## config.mk

```make
export PLATFORM = ihp-sg13g2
export DESIGN_NAME = sensor_stream_tx
export DESIGN_NICKNAME = d
export VERILOG_FILES = /design/src/rtl/sensor_stream_tx.sv
export SDC_FILE = /design/constraint.sdc
export NUM_CORES = 1
export LEC_CHECK = 0
export ABC_AREA = 1
export BUFFER_PORTS_ARGS = -buffer_cell sg13g2_buf_2
export CAP_MARGIN = 20
export CORE_ASPECT_RATIO = 1.1
export CORE_MARGIN = 20
export CORE_UTILIZATION = 55
export DETAILED_ROUTE_END_ITERATION = 16
export GPL_TIMING_DRIVEN = 0
export PLACE_DENSITY = 0.8
export SYNTH_ARGS = -nofsm -noshare
export SYNTH_HDL_FRONTEND = slang
export SYNTH_SLANG_ARGS = --single-unit
```

## constraint.sdc

```tcl
create_clock -name clk -period 1.3 [get_ports clk]
set_input_delay 0.065 -clock clk [delete_from_list [all_inputs] [get_ports clk]]
set_output_delay 0.065 -clock clk [all_outputs]
set_load 0.005 [all_outputs]
```

## src/rtl/sensor_stream_tx.sv

```systemverilog
// rtl/sensor_stream_tx.sv - FIFO-buffered sensor bus transmitter with programmable gaps and bursts
module sensor_stream_tx #(
    parameter int WIDTH      = 16,
    parameter int DEPTH      = 4,
    parameter int GAP_CYCLES = 2,
    parameter int BURST_MAX  = 3
) (
    input  logic             clk,
    input  logic             rst_n,
    input  logic [WIDTH-1:0] in_data,
    input  logic             in_valid,
    output logic             in_ready,
    input  logic             enable,
    input  logic             burst_en,
    output logic [WIDTH-1:0] sensor_data,
    output logic             data_valid,
    output logic             busy,
    output logic [15:0]      tx_count
);

    localparam int AW = $clog2(DEPTH);
    localparam int CW = $clog2(DEPTH + 1);
    // Gap counter keeps at least one bit so GAP_CYCLES = 0 still elaborates.
    localparam int GW = $clog2(GAP_CYCLES + 2);
    localparam int BW = $clog2(BURST_MAX + 1);

    localparam logic [CW-1:0] FULL_COUNT  = CW'(DEPTH);
    localparam logic [GW-1:0] GAP_LOAD    = GW'(GAP_CYCLES);
    localparam logic [BW-1:0] BURST_LIMIT = BW'(BURST_MAX);

    typedef enum logic [1:0] {
        IDLE,
        SEND,
        GAP
    } state_t;

    state_t state;
    state_t state_next;

    logic [WIDTH-1:0] mem [DEPTH];
    logic [AW-1:0]    wr_ptr;
    logic [AW-1:0]    rd_ptr;
    logic [CW-1:0]    count;
    logic             fifo_full;
    logic             fifo_empty;
    logic             push;
    logic             pop;

    logic [GW-1:0]    gap_cnt;
    logic [GW-1:0]    gap_next;
    logic [BW-1:0]    burst_cnt;
    logic [BW-1:0]    burst_next;
    logic             valid_next;

    assign fifo_full  = (count == FULL_COUNT);
    assign fifo_empty = (count == '0);
    // No bypass: a pop in the same cycle does not open the FIFO while it is full.
    assign in_ready   = !fifo_full;
    assign push       = in_valid && in_ready;
    assign busy       = (state != IDLE) || !fifo_empty;

    // Sample storage; contents need no reset because the pointers define validity.
    always_ff @(posedge clk) begin
        if (push) begin
            mem[wr_ptr] <= in_data;
        end
    end

    // FIFO pointers and occupancy; pointers wrap naturally since DEPTH is a power of two.
    always_ff @(posedge clk or negedge rst_n) begin
        if (!rst_n) begin
            wr_ptr <= '0;
            rd_ptr <= '0;
            count  <= '0;
        end else begin
            if (push) begin
                wr_ptr <= wr_ptr + AW'(1);
            end
            if (pop) begin
                rd_ptr <= rd_ptr + AW'(1);
            end
            case ({push, pop})
                2'b10:   count <= count + CW'(1);
                2'b01:   count <= count - CW'(1);
                default: count <= count;
            endcase
        end
    end

    // Next-state decisions: start from IDLE, extend a burst in SEND, count down the gap.
    always_comb begin
        state_next = state;
        pop        = 1'b0;
        valid_next = 1'b0;
        gap_next   = gap_cnt;
        burst_next = burst_cnt;
        case (state)
            IDLE: begin
                if (enable && !fifo_empty) begin
                    pop        = 1'b1;
                    valid_next = 1'b1;
                    burst_next = BW'(1);
                    state_next = SEND;
                end
            end
            SEND: begin
                if (burst_en && enable && (burst_cnt < BURST_LIMIT) && !fifo_empty) begin
                    pop        = 1'b1;
                    valid_next = 1'b1;
                    burst_next = burst_cnt + BW'(1);
                end else begin
                    burst_next = '0;
                    if (GAP_CYCLES == 0) begin
                        state_next = IDLE;
                    end else begin
                        gap_next   = GAP_LOAD;
                        state_next = GAP;
                    end
                end
            end
            GAP: begin
                gap_next = gap_cnt - GW'(1);
                if (gap_cnt == GW'(1)) begin
                    state_next = IDLE;
                end
            end
            default: begin
                state_next = IDLE;
            end
        endcase
    end

    // State and counter registers; reset clears the bus asynchronously, even mid-burst.
    always_ff @(posedge clk or negedge rst_n) begin
        if (!rst_n) begin
            state       <= IDLE;
            gap_cnt     <= '0;
            burst_cnt   <= '0;
            data_valid  <= 1'b0;
            sensor_data <= '0;
            tx_count    <= '0;
        end else begin
            state      <= state_next;
            gap_cnt    <= gap_next;
            burst_cnt  <= burst_next;
            data_valid <= valid_next;
            if (pop) begin
                sensor_data <= mem[rd_ptr];
                tx_count    <= tx_count + 16'd1;
            end
        end
    end

    // Occupancy must stay within 0..DEPTH; push and pop qualifications guarantee it.
    assert property (@(posedge clk) disable iff (!rst_n) !(push && !pop && fifo_full));
    assert property (@(posedge clk) disable iff (!rst_n) !(pop && fifo_empty));

endmodule

```

==> results of run 1 <==
-- cells by family after synthesis --
group / after synthesis / share of synthesized area
muxes: 16 / 0.0325
DFF: 110 / 0.603
AOI/OAI and AO/OA: 149 / 0.153
and+or+nand+nor: 143 / 0.125
other: 1 / 0.000812
buffers and inverters: 89 / 0.0651
xor gates and xnor gates: 13 / 0.0211
-- synthesized netlist by cell type (all sizes together) (3+ instances only) --
master / count / area share
nor2b: 5 / 0.0051
nor3: 3 / 0.0039
xor2: 4 / 0.0065
nand3: 13 / 0.013
xnor2: 9 / 0.015
nand2: 85 / 0.070
o21ai: 122 / 0.12
a21oi: 26 / 0.028
mux2: 16 / 0.032
nor2: 32 / 0.027
buf: 28 / 0.027
dfrbpq: 110 / 0.60
inv: 61 / 0.038
-- state kept, by name, summed over array words and instances (netlist names) --
signal	flops
tx_count	16
gap_cnt	2
sensor_data	16
burst_cnt	2
state	2
mem	64
rd_ptr	2
count	3
data_valid	1
wr_ptr	2
-- path summary, 6_finish.rpt --
path	from	end	cells after the start
max	count[1]	mem[2][6]	10
min reg2reg	burst_cnt[1]	burst_cnt[1]	2
min in group asynchronous	rst_n	tx_count[3]	2
max reg2reg	count[1]	mem[2][6]	10
max in group asynchronous	rst_n	tx_count[5]	3
min	burst_en	burst_cnt[1]	4
-- cell usage in the layout, fill, tap and decap left out --
| cell type | count |
|---|---|
| tiehi | 64 |
| dfrbpq_1 | 109 |
| nand2b_1 | 2 |
| buf_8 | 18 |
| inv_2 | 3 |
| dlygate4sd3_1 | 17 |
| nor2b_1 | 5 |
| mux2_1 | 16 |
| nor3_1 | 2 |
| a22oi_1 | 1 |
| nor2_1 | 29 |
| a21oi_1 | 24 |
| buf_4 | 11 |
| nand3_1 | 13 |
| xnor2_1 | 9 |
| nand2_1 | 81 |
| a21oi_2 | 2 |
| nor4_1 | 1 |
| nor2_2 | 3 |
| xor2_1 | 4 |
| dfrbpq_2 | 1 |
| nand2_2 | 4 |
| nor3_2 | 1 |
| nand4_1 | 2 |
| inv_4 | 1 |
| o21ai_1 | 122 |
| buf_2 | 84 |
| buf_1 | 26 |
| inv_1 | 59 |
-- through the flow --
stage | setup TNS [ns] | cell area [sq um] | power (uW)
after floorplan | 0 | 9400 | 9070
after global placement | 0 | 9900 | 10000
after detailed placement | -3.11 | 10100 | 10400
after CTS | 0 | 10900 | 12200
after global routing | -0.0336 | 11000 | 12900
final | 0 | 11000 | 12300
-- routing by layer --
layer / vias up / global-route usage
Metal4: 0 / 0.00287
Metal2: 1859 / 0.229
Metal5: - / 0
Metal1: 2113 / -
Metal3: 140 / 0.125
-- repair_timing --
| item | CTS | global route |
|---|---|---|
| hold buffers | 17 | 0 |
| gates resized for setup | 21 | 14 |
| pin swaps | 1 | 5 |
| setup buffers | 0 | 8 |
| endpoints found under the setup margin | 55 | 75 |
| gates cloned | 0 | 0 |
| endpoints found under the hold margin | 64 | 0 |
-- worst min-delay path, delay by kind of cell --
kind                   cells  cell delay, ns
buffers and inverters      1            0.06
AO/OA/AOI/OAI              1            0.06
AND/OR/NAND/NOR            2            0.14
-- layout make-up --
| class | instances | area [sq um] |
|---|---|---|
| flip-flops and latches | 110 | 5390 |
| fillers | 718 | 4560 |
| multi-input cells | 321 | 2970 |
| repair buffers | 111 | 1180 |
| tie cells | 64 | 464 |
| clock buffers | 17 | 392 |
| inverters | 61 | 343 |
| plain buffers | 28 | 241 |
| clock inverters | 2 | 10.9 |
-- power breakdown --
part | internal (uW) | total [uW] | switching [uW]
combinational | 1500 | 3480 | 1980
clock | 934 | 1690 | 761
sequential | 6580 | 7100 | 519
total | 9010 | 12300 | 3260
==> results.md, run 1 <==
* DRT iter0 DRCs at 268
* Status: finished with violations
* Placed cells at 670
* Io pins at 56
* Die area at 28100 sq um
* Tapcells at 0
* CTS tree: built
* Fin nets at 735
* DRC viols at 0
* Worst reg2reg setup slack at 0.07 ns
* Ys Warns at 1
* Pwr dens at about 1100 nW/um^2
* Post-layout min period at between 1 and 1.5 ns
* Slew @ Worst Pin at 0.255 ns
* Initial Util at 0.575
* Primary FF master, synth: dfrbpq_1
* Rows at 34
* Worst Hold Class: in -> reg
* WS Path Type: reg -> reg
* Worst EP required at 1.49 ns
* Max layer used: Metal4
* # H-tree levels at 4
* Initial antenna violation count at 0
* Total gr overflow at 0
* Fin. Hold Viols at 0
* CP endpoint kind: flop
* Hpwl dp at about 13000 um
* Crit path largest cell delay at 0.20 ns
* Clock Latency Late Sink at 0.34 ns
* Place WS at -0.362 ns
* RSZ-0062 raised after global routing: yes
* Yosys cell types at 25
* Sequential cell area fraction in the yosys report at 0.603
* CTS root buf: buf_4
* CTS buffer count at 17
* Share of cells above drive strength 1 at 0.179
* WP buf/inv at 4
* Cell Count, Final, Fillers Out at 714
* DIE WIDTH at around 160 um
* Max-cap viol count at 0
* All-Layer GR Usage at 0.0862
* Core area at between 15000 and 20000 sq um
* DR pass1 iterations at 4
* Failing checks: fanout limit
* Yosys reg bits at 110
* Pin count of the biggest net entering global routing at 17
* Clock Path Buffers at 2
* Hold WS at 0.0186 ns
* Maximum vdd drop at 13.7 mV
* Crit path cell chain: nor2_2 > nand2_1 > nand2_2 > inv_2 > nand3_1 > buf_2 > buf_2 > buf_4 > nand2_1 > o21ai_1
* WL Metal2 at 9730 um
* Clk_skew at 0.00542 ns
* Worst relative slew slack at 0.898
* Final ANT Viol Nets at 0
* Area Overhead vs Synth at 22.9%
* Die height at around 170 um
* Clock transition at the registers of the reported paths at 0.04 ns
* Setup violators final at 0
* Vias at 4112
* Peak fanout along the critical path at 8
* WL/cell at ~25 um
* Metal3 Wirelength at 7180 um
* Startpoint Class: flop
* Fmax at roughly 0.81 GHz
* CP top delay family: simple AND/OR/NAND/NOR gates
* First-pass GRT wire length at 27700 um
* Ant diodes at 0
* RePlAce Congestion at approximately 0.5
* Leakage at 0.352 uW
* Final period util at 0.946
* Post-Route Utilization at 0.707
* PnR worst setup slack at 0.0706 ns
* Vias in the first global route at between 4000 and 5000
* CP arrival at 1.42 ns
* Final Max Tran Viols at 0
* Clock Sinks at 110
* Vias per cell at 5.76
* Avg Inst Size Synth at approximately 17 sq um
* CP max-delay cell: dfrbpq_1
* Pins over their fanout limit at 1
* PortBufs at 55
* DR WL Metal4 at between 1000 and 1500 um
* Cells after Synth at around 520
* Cell Area, Synth at 8940 sq um
* Drt total wl at 18000 um
Power figures use the tool's default switching activity.
==> inputs of run 2 (changes only) <==
--- a/config.mk
+++ b/config.mk
@@ -8,7 +8,7 @@
 export ABC_AREA = 1
 export BUFFER_PORTS_ARGS = -buffer_cell sg13g2_buf_2
 export CAP_MARGIN = 20
-export CORE_ASPECT_RATIO = 1.1
+export CORE_ASPECT_RATIO = 0.5
 export CORE_MARGIN = 20
 export CORE_UTILIZATION = 55
 export DETAILED_ROUTE_END_ITERATION = 16
==> run 2 against run 1 <==
Net effect: the flow still finishes with violations (fanout limit); clock power up 65%; register-to-register slack worse by 0.02 ns; combinational power down 1%; flip-flop and latch count unchanged; clock skew about the same; first-iteration DRC count down 8.2%; final cell count down 2.0%; setup slack worse by 0.022 ns; utilization up 0.37 points; sequential share of layout area down 0.58 points; highest routed layer unchanged.
==> results.md, run 2 (synthesized netlist as in run 1, its figures left out) <==
* All-Layer GR Usage at 0.0817 (was 0.0862)
* DRT iter0 DRCs at 246 (was 268)
* Die height at 130 um (was 174 um)
* Tapcells at 0 (unchanged)
* Fmax at 0.799 GHz (was 0.813 GHz)
* Final period util at 0.963 (was 0.946)
* Clock Path Buffers at 2 (unchanged)
* Post-Route Setup TNS at 0 ns (unchanged)
* CTS buffer count at 17 (unchanged)
* Post-route cell area at 11100 sq um (was 11000 sq um)
* Most frequent cells in the layout: o21ai_1 (122), dfrbpq_1 (109), buf_2 (84) (unchanged)
* Pins over their fanout limit at 1 (unchanged)
* CTS tree: built (unchanged)
* Vias at 4038 (was 4112)
* Clock Latency Late Sink at 0.30 ns (was 0.34 ns)
* CP endpoint kind: flop (unchanged)
* Worst relative slew slack at 0.896 (was 0.898)
* Area post-placement at 10100 sq um (about the same)
* Maximum vdd drop at 23.8 mV (was 13.7 mV)
* WL/cell at 25.2 um (about the same)
* Failing checks: fanout limit (unchanged)
* Vias in the first global route at 3934 (was 4038)
* Cell Count, Final, Fillers Out at 700 (was 714)
* Final Max Tran Viols at 0 (unchanged)
* Post-layout min period at 1.25 ns (was 1.23 ns)
* First-pass GRT wire length at 26600 um (was 27700 um)
* Worst EP required at 1.48 ns (was 1.49 ns)
* Die area at 28700 sq um (was 28100 sq um)
* Clock Sinks at 110 (unchanged)
* Regs by FF count: mem: 64 flops, sensor_data: 16 flops, tx_count: 16 flops (unchanged)
* RePlAce Congestion at 0.480 (was 0.508)
* Startpoint Class: flop (unchanged)
* Clock transition at the registers of the reported paths at 0.03 ns (was 0.04 ns)
* # H-tree levels at 4 (unchanged)
* Pwr dens at 1200 nW/um^2 (was 1120 nW/um^2)
* DR pass1 iterations at 4 (unchanged)
* Io pins at 56 (unchanged)
* Post-Route Utilization at 0.710 (was 0.707)
* Initial Util at 0.571 (was 0.575)
* Core area at 15600 sq um (was 15500 sq um)
* Initial antenna violation count at 0 (unchanged)
* Share of cells above drive strength 1 at 0.181 (was 0.179)
* Most flop-heavy register: mem (unchanged)
* Total gr overflow at 0 (unchanged)
* DRC viols at 0 (unchanged)
* CTS root buf: buf_8 (was buf_4)
* PortBufs at 55 (unchanged)
* WS Path Type: reg -> reg (unchanged)
* Fin. Hold Viols at 0 (unchanged)
* Vias per cell at 5.77 (was 5.76)
* Setup violators final at 0 (unchanged)
* Max-cap viol count at 0 (unchanged)
* Fin nets at 721 (was 735)
* CP arrival at 1.43 ns (was 1.42 ns)
* Hpwl dp at 12900 um (was 13400 um)
* DIE WIDTH at 220 um (was 162 um)
* Cells on worst reg2reg path at 10 (unchanged)
* Final ANT Viol Nets at 0 (unchanged)
* Rows at 23 (was 34)
* Worst Hold Class: in -> reg (unchanged)
* Drt total wl at 17700 um (was 18000 um)
* Pin count of the biggest net entering global routing at 17 (unchanged)
* Slew @ Worst Pin at 0.262 ns (was 0.255 ns)
* Most common cell after layout, fill and taps aside: o21ai_1 (unchanged)
* Peak fanout along the critical path at 8 (unchanged)
* Hold path cells at 3 (was 4)
* Status: finished with violations (unchanged)
* Leakage at 0.366 uW (was 0.352 uW)
* Clk_skew at 0.00522 ns (was 0.00542 ns)
* Worst reg2reg setup slack at 0.05 ns (was 0.07 ns)
* Placed cells at 671 (was 670)
* Ant diodes at 0 (unchanged)
* Area Overhead vs Synth at 24.4% (was 22.9%)
* Max reg flops at 64 (unchanged)
run 2: cell count changes in the layout (fill, tap and decap cells not counted), sizes merged:
cell | before | now
buf | 139 | 138
dlygate4sd3 | 17 | 4
run 2: path summary, 6_finish.rpt:
kind                       startpoint         endpoint
setup / recovery            rd_ptr[0]  sensor_data[13]
hold / removal             in_data[4]        mem[0][4]
setup reg to reg            rd_ptr[0]  sensor_data[13]
hold reg to reg              count[0]         count[0]
max in group asynchronous       rst_n     tx_count[14]
min in group asynchronous       rst_n  sensor_data[15]
run 2: cell type report:
class / count / area (sq um)
clock inverter: 2 / 10.9
inverter: 61 / 343
tie: 64 / 464
timing repair buffer: 97 / 953
fill: 682 / 4530
clock buffer: 17 / 749
buffer: 28 / 241
multi-input combinational: 321 / 2970
sequential: 110 / 5390
run 2: routing by layer:
metal / vias up / track usage / wire [um]
Metal4: 0 / 0.00184 / 643
Metal1: 2081 / - / -
Metal5: - / 0 / 0
Metal3: 126 / 0.125 / 7560
Metal2: 1831 / 0.209 / 9450
run 2: worst max-delay path, stage by stage (launching register included):
cell and delay, ns:
dfrbpq_1 0.17, buf_2 0.08, buf_8 0.09, inv_2 0.04, buf_2 0.09, buf_4 0.10, buf_2 0.10, buf_8 0.09
o21ai_1 0.14, o21ai_1 0.09, mux2_1 0.13
run 2: timing repair:
action | CTS | global route
hold endpoints to repair | 11 | 0
endpoints found under the setup margin | 71 | 71
resized for setup | 21 | 12
gates cloned | 0 | 0
hold buffers | 4 | 0
setup buffers | 0 | 6
pin swaps | 1 | 4
run 2: stage by stage:
stage | hold WS, ns | setup slack [ns] | total power, uW
final | 0.0113 | 0.0486 | 13300
after global placement | 0.272 | 0.114 | 9990
after floorplan | 0.162 | 0.243 | 9070
after CTS | 0.00133 | 0.00579 | 13200
after global routing | 0.00903 | -0.0250 | 13900
after detailed placement | 0.282 | -0.311 | 10300
run 2: report_power, final:
part	switching, uW	internal (uW)
logic	1960	1470
clock network	942	1850
registers	520	6590
total	3430	9900
==> inputs of run 3 (changes only) <==
--- a/config.mk
+++ b/config.mk
@@ -10,10 +10,10 @@
 export CAP_MARGIN = 20
 export CORE_ASPECT_RATIO = 0.5
 export CORE_MARGIN = 20
-export CORE_UTILIZATION = 55
+export CORE_UTILIZATION = 45
 export DETAILED_ROUTE_END_ITERATION = 16
 export GPL_TIMING_DRIVEN = 0
-export PLACE_DENSITY = 0.8
+export PLACE_DENSITY = 0.68
 export SYNTH_ARGS = -nofsm -noshare
 export SYNTH_HDL_FRONTEND = slang
 export SYNTH_SLANG_ARGS = --single-unit
==> run 3 against run 2 <==
Net effect: the flow still finishes with violations (fanout limit); final cell count down 0.57%; global-route usage is 1.5 points lower; cell area shrank 0.33%; hold slack gained 0.0023 ns; sequential power hardly changed; largest cell class unchanged; largest power group unchanged.
==> results.md, run 3 (synthesized netlist as in run 1, its figures left out) <==
* PnR worst setup slack at 0.103 ns (was 0.0486 ns)
* Leakage at 0.551 uW (was 0.366 uW)
* Worst relative slew slack at 0.892 (was 0.896)
* DR WL Metal4 at 298 um (was 643 um)
* Most flop-heavy register: mem (unchanged)
* Initial antenna violation count at 0 (unchanged)
* Maximum vdd drop at 13.4 mV (was 23.8 mV)
* Fin nets at 717 (was 721)
* Die height at 140 um (was 130 um)
* Status: finished with violations (unchanged)
* Rows at 25 (was 23)
* CTS buffer count at 17 (unchanged)
* DRT iter0 DRCs at 149 (was 246)
* Drt total wl at 16600 um (was 17700 um)
* Layout filler cell count at 982 (was 682)
* First-pass GRT wire length at 25700 um (was 26600 um)
* PortBufs at 55 (unchanged)
* Clock Latency Late Sink at 0.30 ns (about the same)
* All-Layer GR Usage at 0.0663 (was 0.0817)
* Max reg flops at 64 (unchanged)
* Startpoint Class: flop (unchanged)
* Io pins at 56 (unchanged)
* Clock transition at the registers of the reported paths at 0.03 ns (about the same)
* RePlAce Congestion at 0.475 (was 0.480)
* Hold WS at 0.0136 ns (was 0.0113 ns)
* Regs by FF count: mem: 64 flops, sensor_data: 16 flops, tx_count: 16 flops (unchanged)
* Total gr overflow at 0 (unchanged)
* Peak fanout along the critical path at 8 (unchanged)
* Min-Delay Endpoint: mem[3][15] (was mem[0][4])
* Pin count of the biggest net entering global routing at 17 (unchanged)
* Clk_skew at 0.00432 ns (was 0.00522 ns)
* Hold path cells at 3 (unchanged)
* Pins over their fanout limit at 1 (unchanged)
* Reg-to-reg endpoint: sensor_data[14] (was sensor_data[13])
* Overall Power at 13200 uW (was 13300 uW)
* Die area at 33400 sq um (was 28700 sq um)
* Final period util at 0.921 (was 0.963)
* Most common cell after layout, fill and taps aside: o21ai_1 (unchanged)
* Hpwl dp at 12700 um (was 12900 um)
* Worst reg2reg setup slack at 0.10 ns (was 0.05 ns)
* Worst r2r src: rd_ptr[0] (unchanged)
* Ant diodes at 0 (unchanged)
* Core area at 18800 sq um (was 15600 sq um)
* Vias in the first global route at 4030 (was 3934)
* Hold_sp: in_data[15] (was in_data[4])
* CP endpoint kind: flop (unchanged)
* WS Path Type: reg -> reg (unchanged)
* Max layer used: Metal5 (was Metal4)
* WL/cell at 23.8 um (was 25.2 um)
* Failing checks: fanout limit (unchanged)
* Final Max Tran Viols at 0 (unchanged)
* Vias per cell at 5.49 (was 5.77)
* Worst EP required at 1.48 ns (about the same)
* Initial Util at 0.476 (was 0.571)
* Area Overhead vs Synth at 23.9% (was 24.4%)
* DIE WIDTH at 239 um (was 220 um)
* CTS tree: built (unchanged)
* Vias at 3824 (was 4038)
* Setup violators final at 0 (unchanged)
* Fin. Hold Viols at 0 (unchanged)
* Most frequent cells in the layout: o21ai_1 (122), dfrbpq_1 (110), buf_2 (84) (was o21ai_1 (122), dfrbpq_1 (109), buf_2 (84))
* Post-layout min period at 1.20 ns (was 1.25 ns)
* Share of cells above drive strength 1 at 0.182 (was 0.181)
* Worst Hold Class: in -> reg (unchanged)
* Pwr dens at 1190 nW/um^2 (was 1200 nW/um^2)
* Tapcells at 0 (unchanged)
* # H-tree levels at 4 (unchanged)
* Cells on worst reg2reg path at 8 (was 10)
* Metal3 Wirelength at 7540 um (was 7560 um)
* Clock Sinks at 110 (unchanged)
* Clock Path Buffers at 2 (unchanged)
* Fmax at 0.835 GHz (was 0.799 GHz)
* Max-cap viol count at 0 (unchanged)
* DR pass1 iterations at 4 (unchanged)
* CTS root buf: buf_8 (unchanged)
* Final ANT Viol Nets at 0 (unchanged)
* CP arrival at 1.38 ns (was 1.43 ns)
* Post-Route Utilization at 0.590 (was 0.710)
* WL Metal2 at 8720 um (was 9450 um)
* DRC viols at 0 (unchanged)
* Place WS at -0.340 ns (was -0.311 ns)
* Slew @ Worst Pin at 0.271 ns (was 0.262 ns)
* RSZ-0062 raised after global routing: no
## run 3: cell types whose count changed in the layout (fill, tap and decap cells not counted), sizes merged
cell / change
buf: -4
## run 3: layout make-up
| cell class | instances | area (sq um) | area share |
|---|---|---|---|
| inverters | 61 | 343 | 0.0309 |
| clock inverters | 2 | 10.9 | 0.000982 |
| clock buffers | 17 | 749 | 0.0676 |
| plain buffers | 28 | 241 | 0.0218 |
| flip-flops and latches | 110 | 5390 | 0.486 |
| tie cells | 64 | 464 | 0.0419 |
| multi-input cells | 321 | 2970 | 0.268 |
| repair buffers | 93 | 914 | 0.0825 |
## run 3: worst max-delay path, stage by stage (launching register included)
cell,delay (ns)
dfrbpq_1,0.17
buf_2,0.08
buf_8,0.09
inv_2,0.04
buf_1,0.11
buf_1,0.22
o21ai_1,0.12
o21ai_1,0.13
mux2_1,0.12
## run 3: repair_timing
item / in CTS / in global routing
setup buffers: 0 / 2
pin swaps: 1 / 4
gates resized for setup: 19 / 13
endpoints found under the setup margin: 71 / 74
hold buffers: 4 / 0
endpoints found under the hold margin: 8 / 0
## run 3: worst max-delay path by stage
stage / startpoint / endpoint / depth (start not counted)
2_1_floorplan: tx_count[0] / tx_count[14] / 5
3_3_place_gp: count[0] / mem[1][9] / 9
3_5_place_dp: rd_ptr[0] / sensor_data[2] / 10
4_1_cts: count[0] / mem[1][7] / 10
5_1_grt: tx_count[0] / tx_count[10] / 6
6_report: rd_ptr[0] / sensor_data[14] / 8
## run 3: power by group
group          switching [uW]  internal, uW  total [uW]
registers                 501          6590        7090
clock network             947          1850        2790
logic                    1850          1440        3290
total                    3300          9870       13200
## run 3: per-stage QoR
step / instance area (sq um) / instances / TNS, ns
3_3_place_gp: 9900 / 639 / 0
4_1_cts: 11000 / 694 / 0
3_5_place_dp: 10100 / 671 / -5.59
6_report: 11100 / 696 / 0
2_1_floorplan: 9400 / 584 / 0
5_1_grt: 11100 / 696 / 0
## run 3: layer usage
metal / up-vias / GRT usage
Metal5: - / 0
Metal4: 4 / 0.000925
Metal3: 43 / 0.111
Metal2: 1707 / 0.159
Metal1: 2070 / -
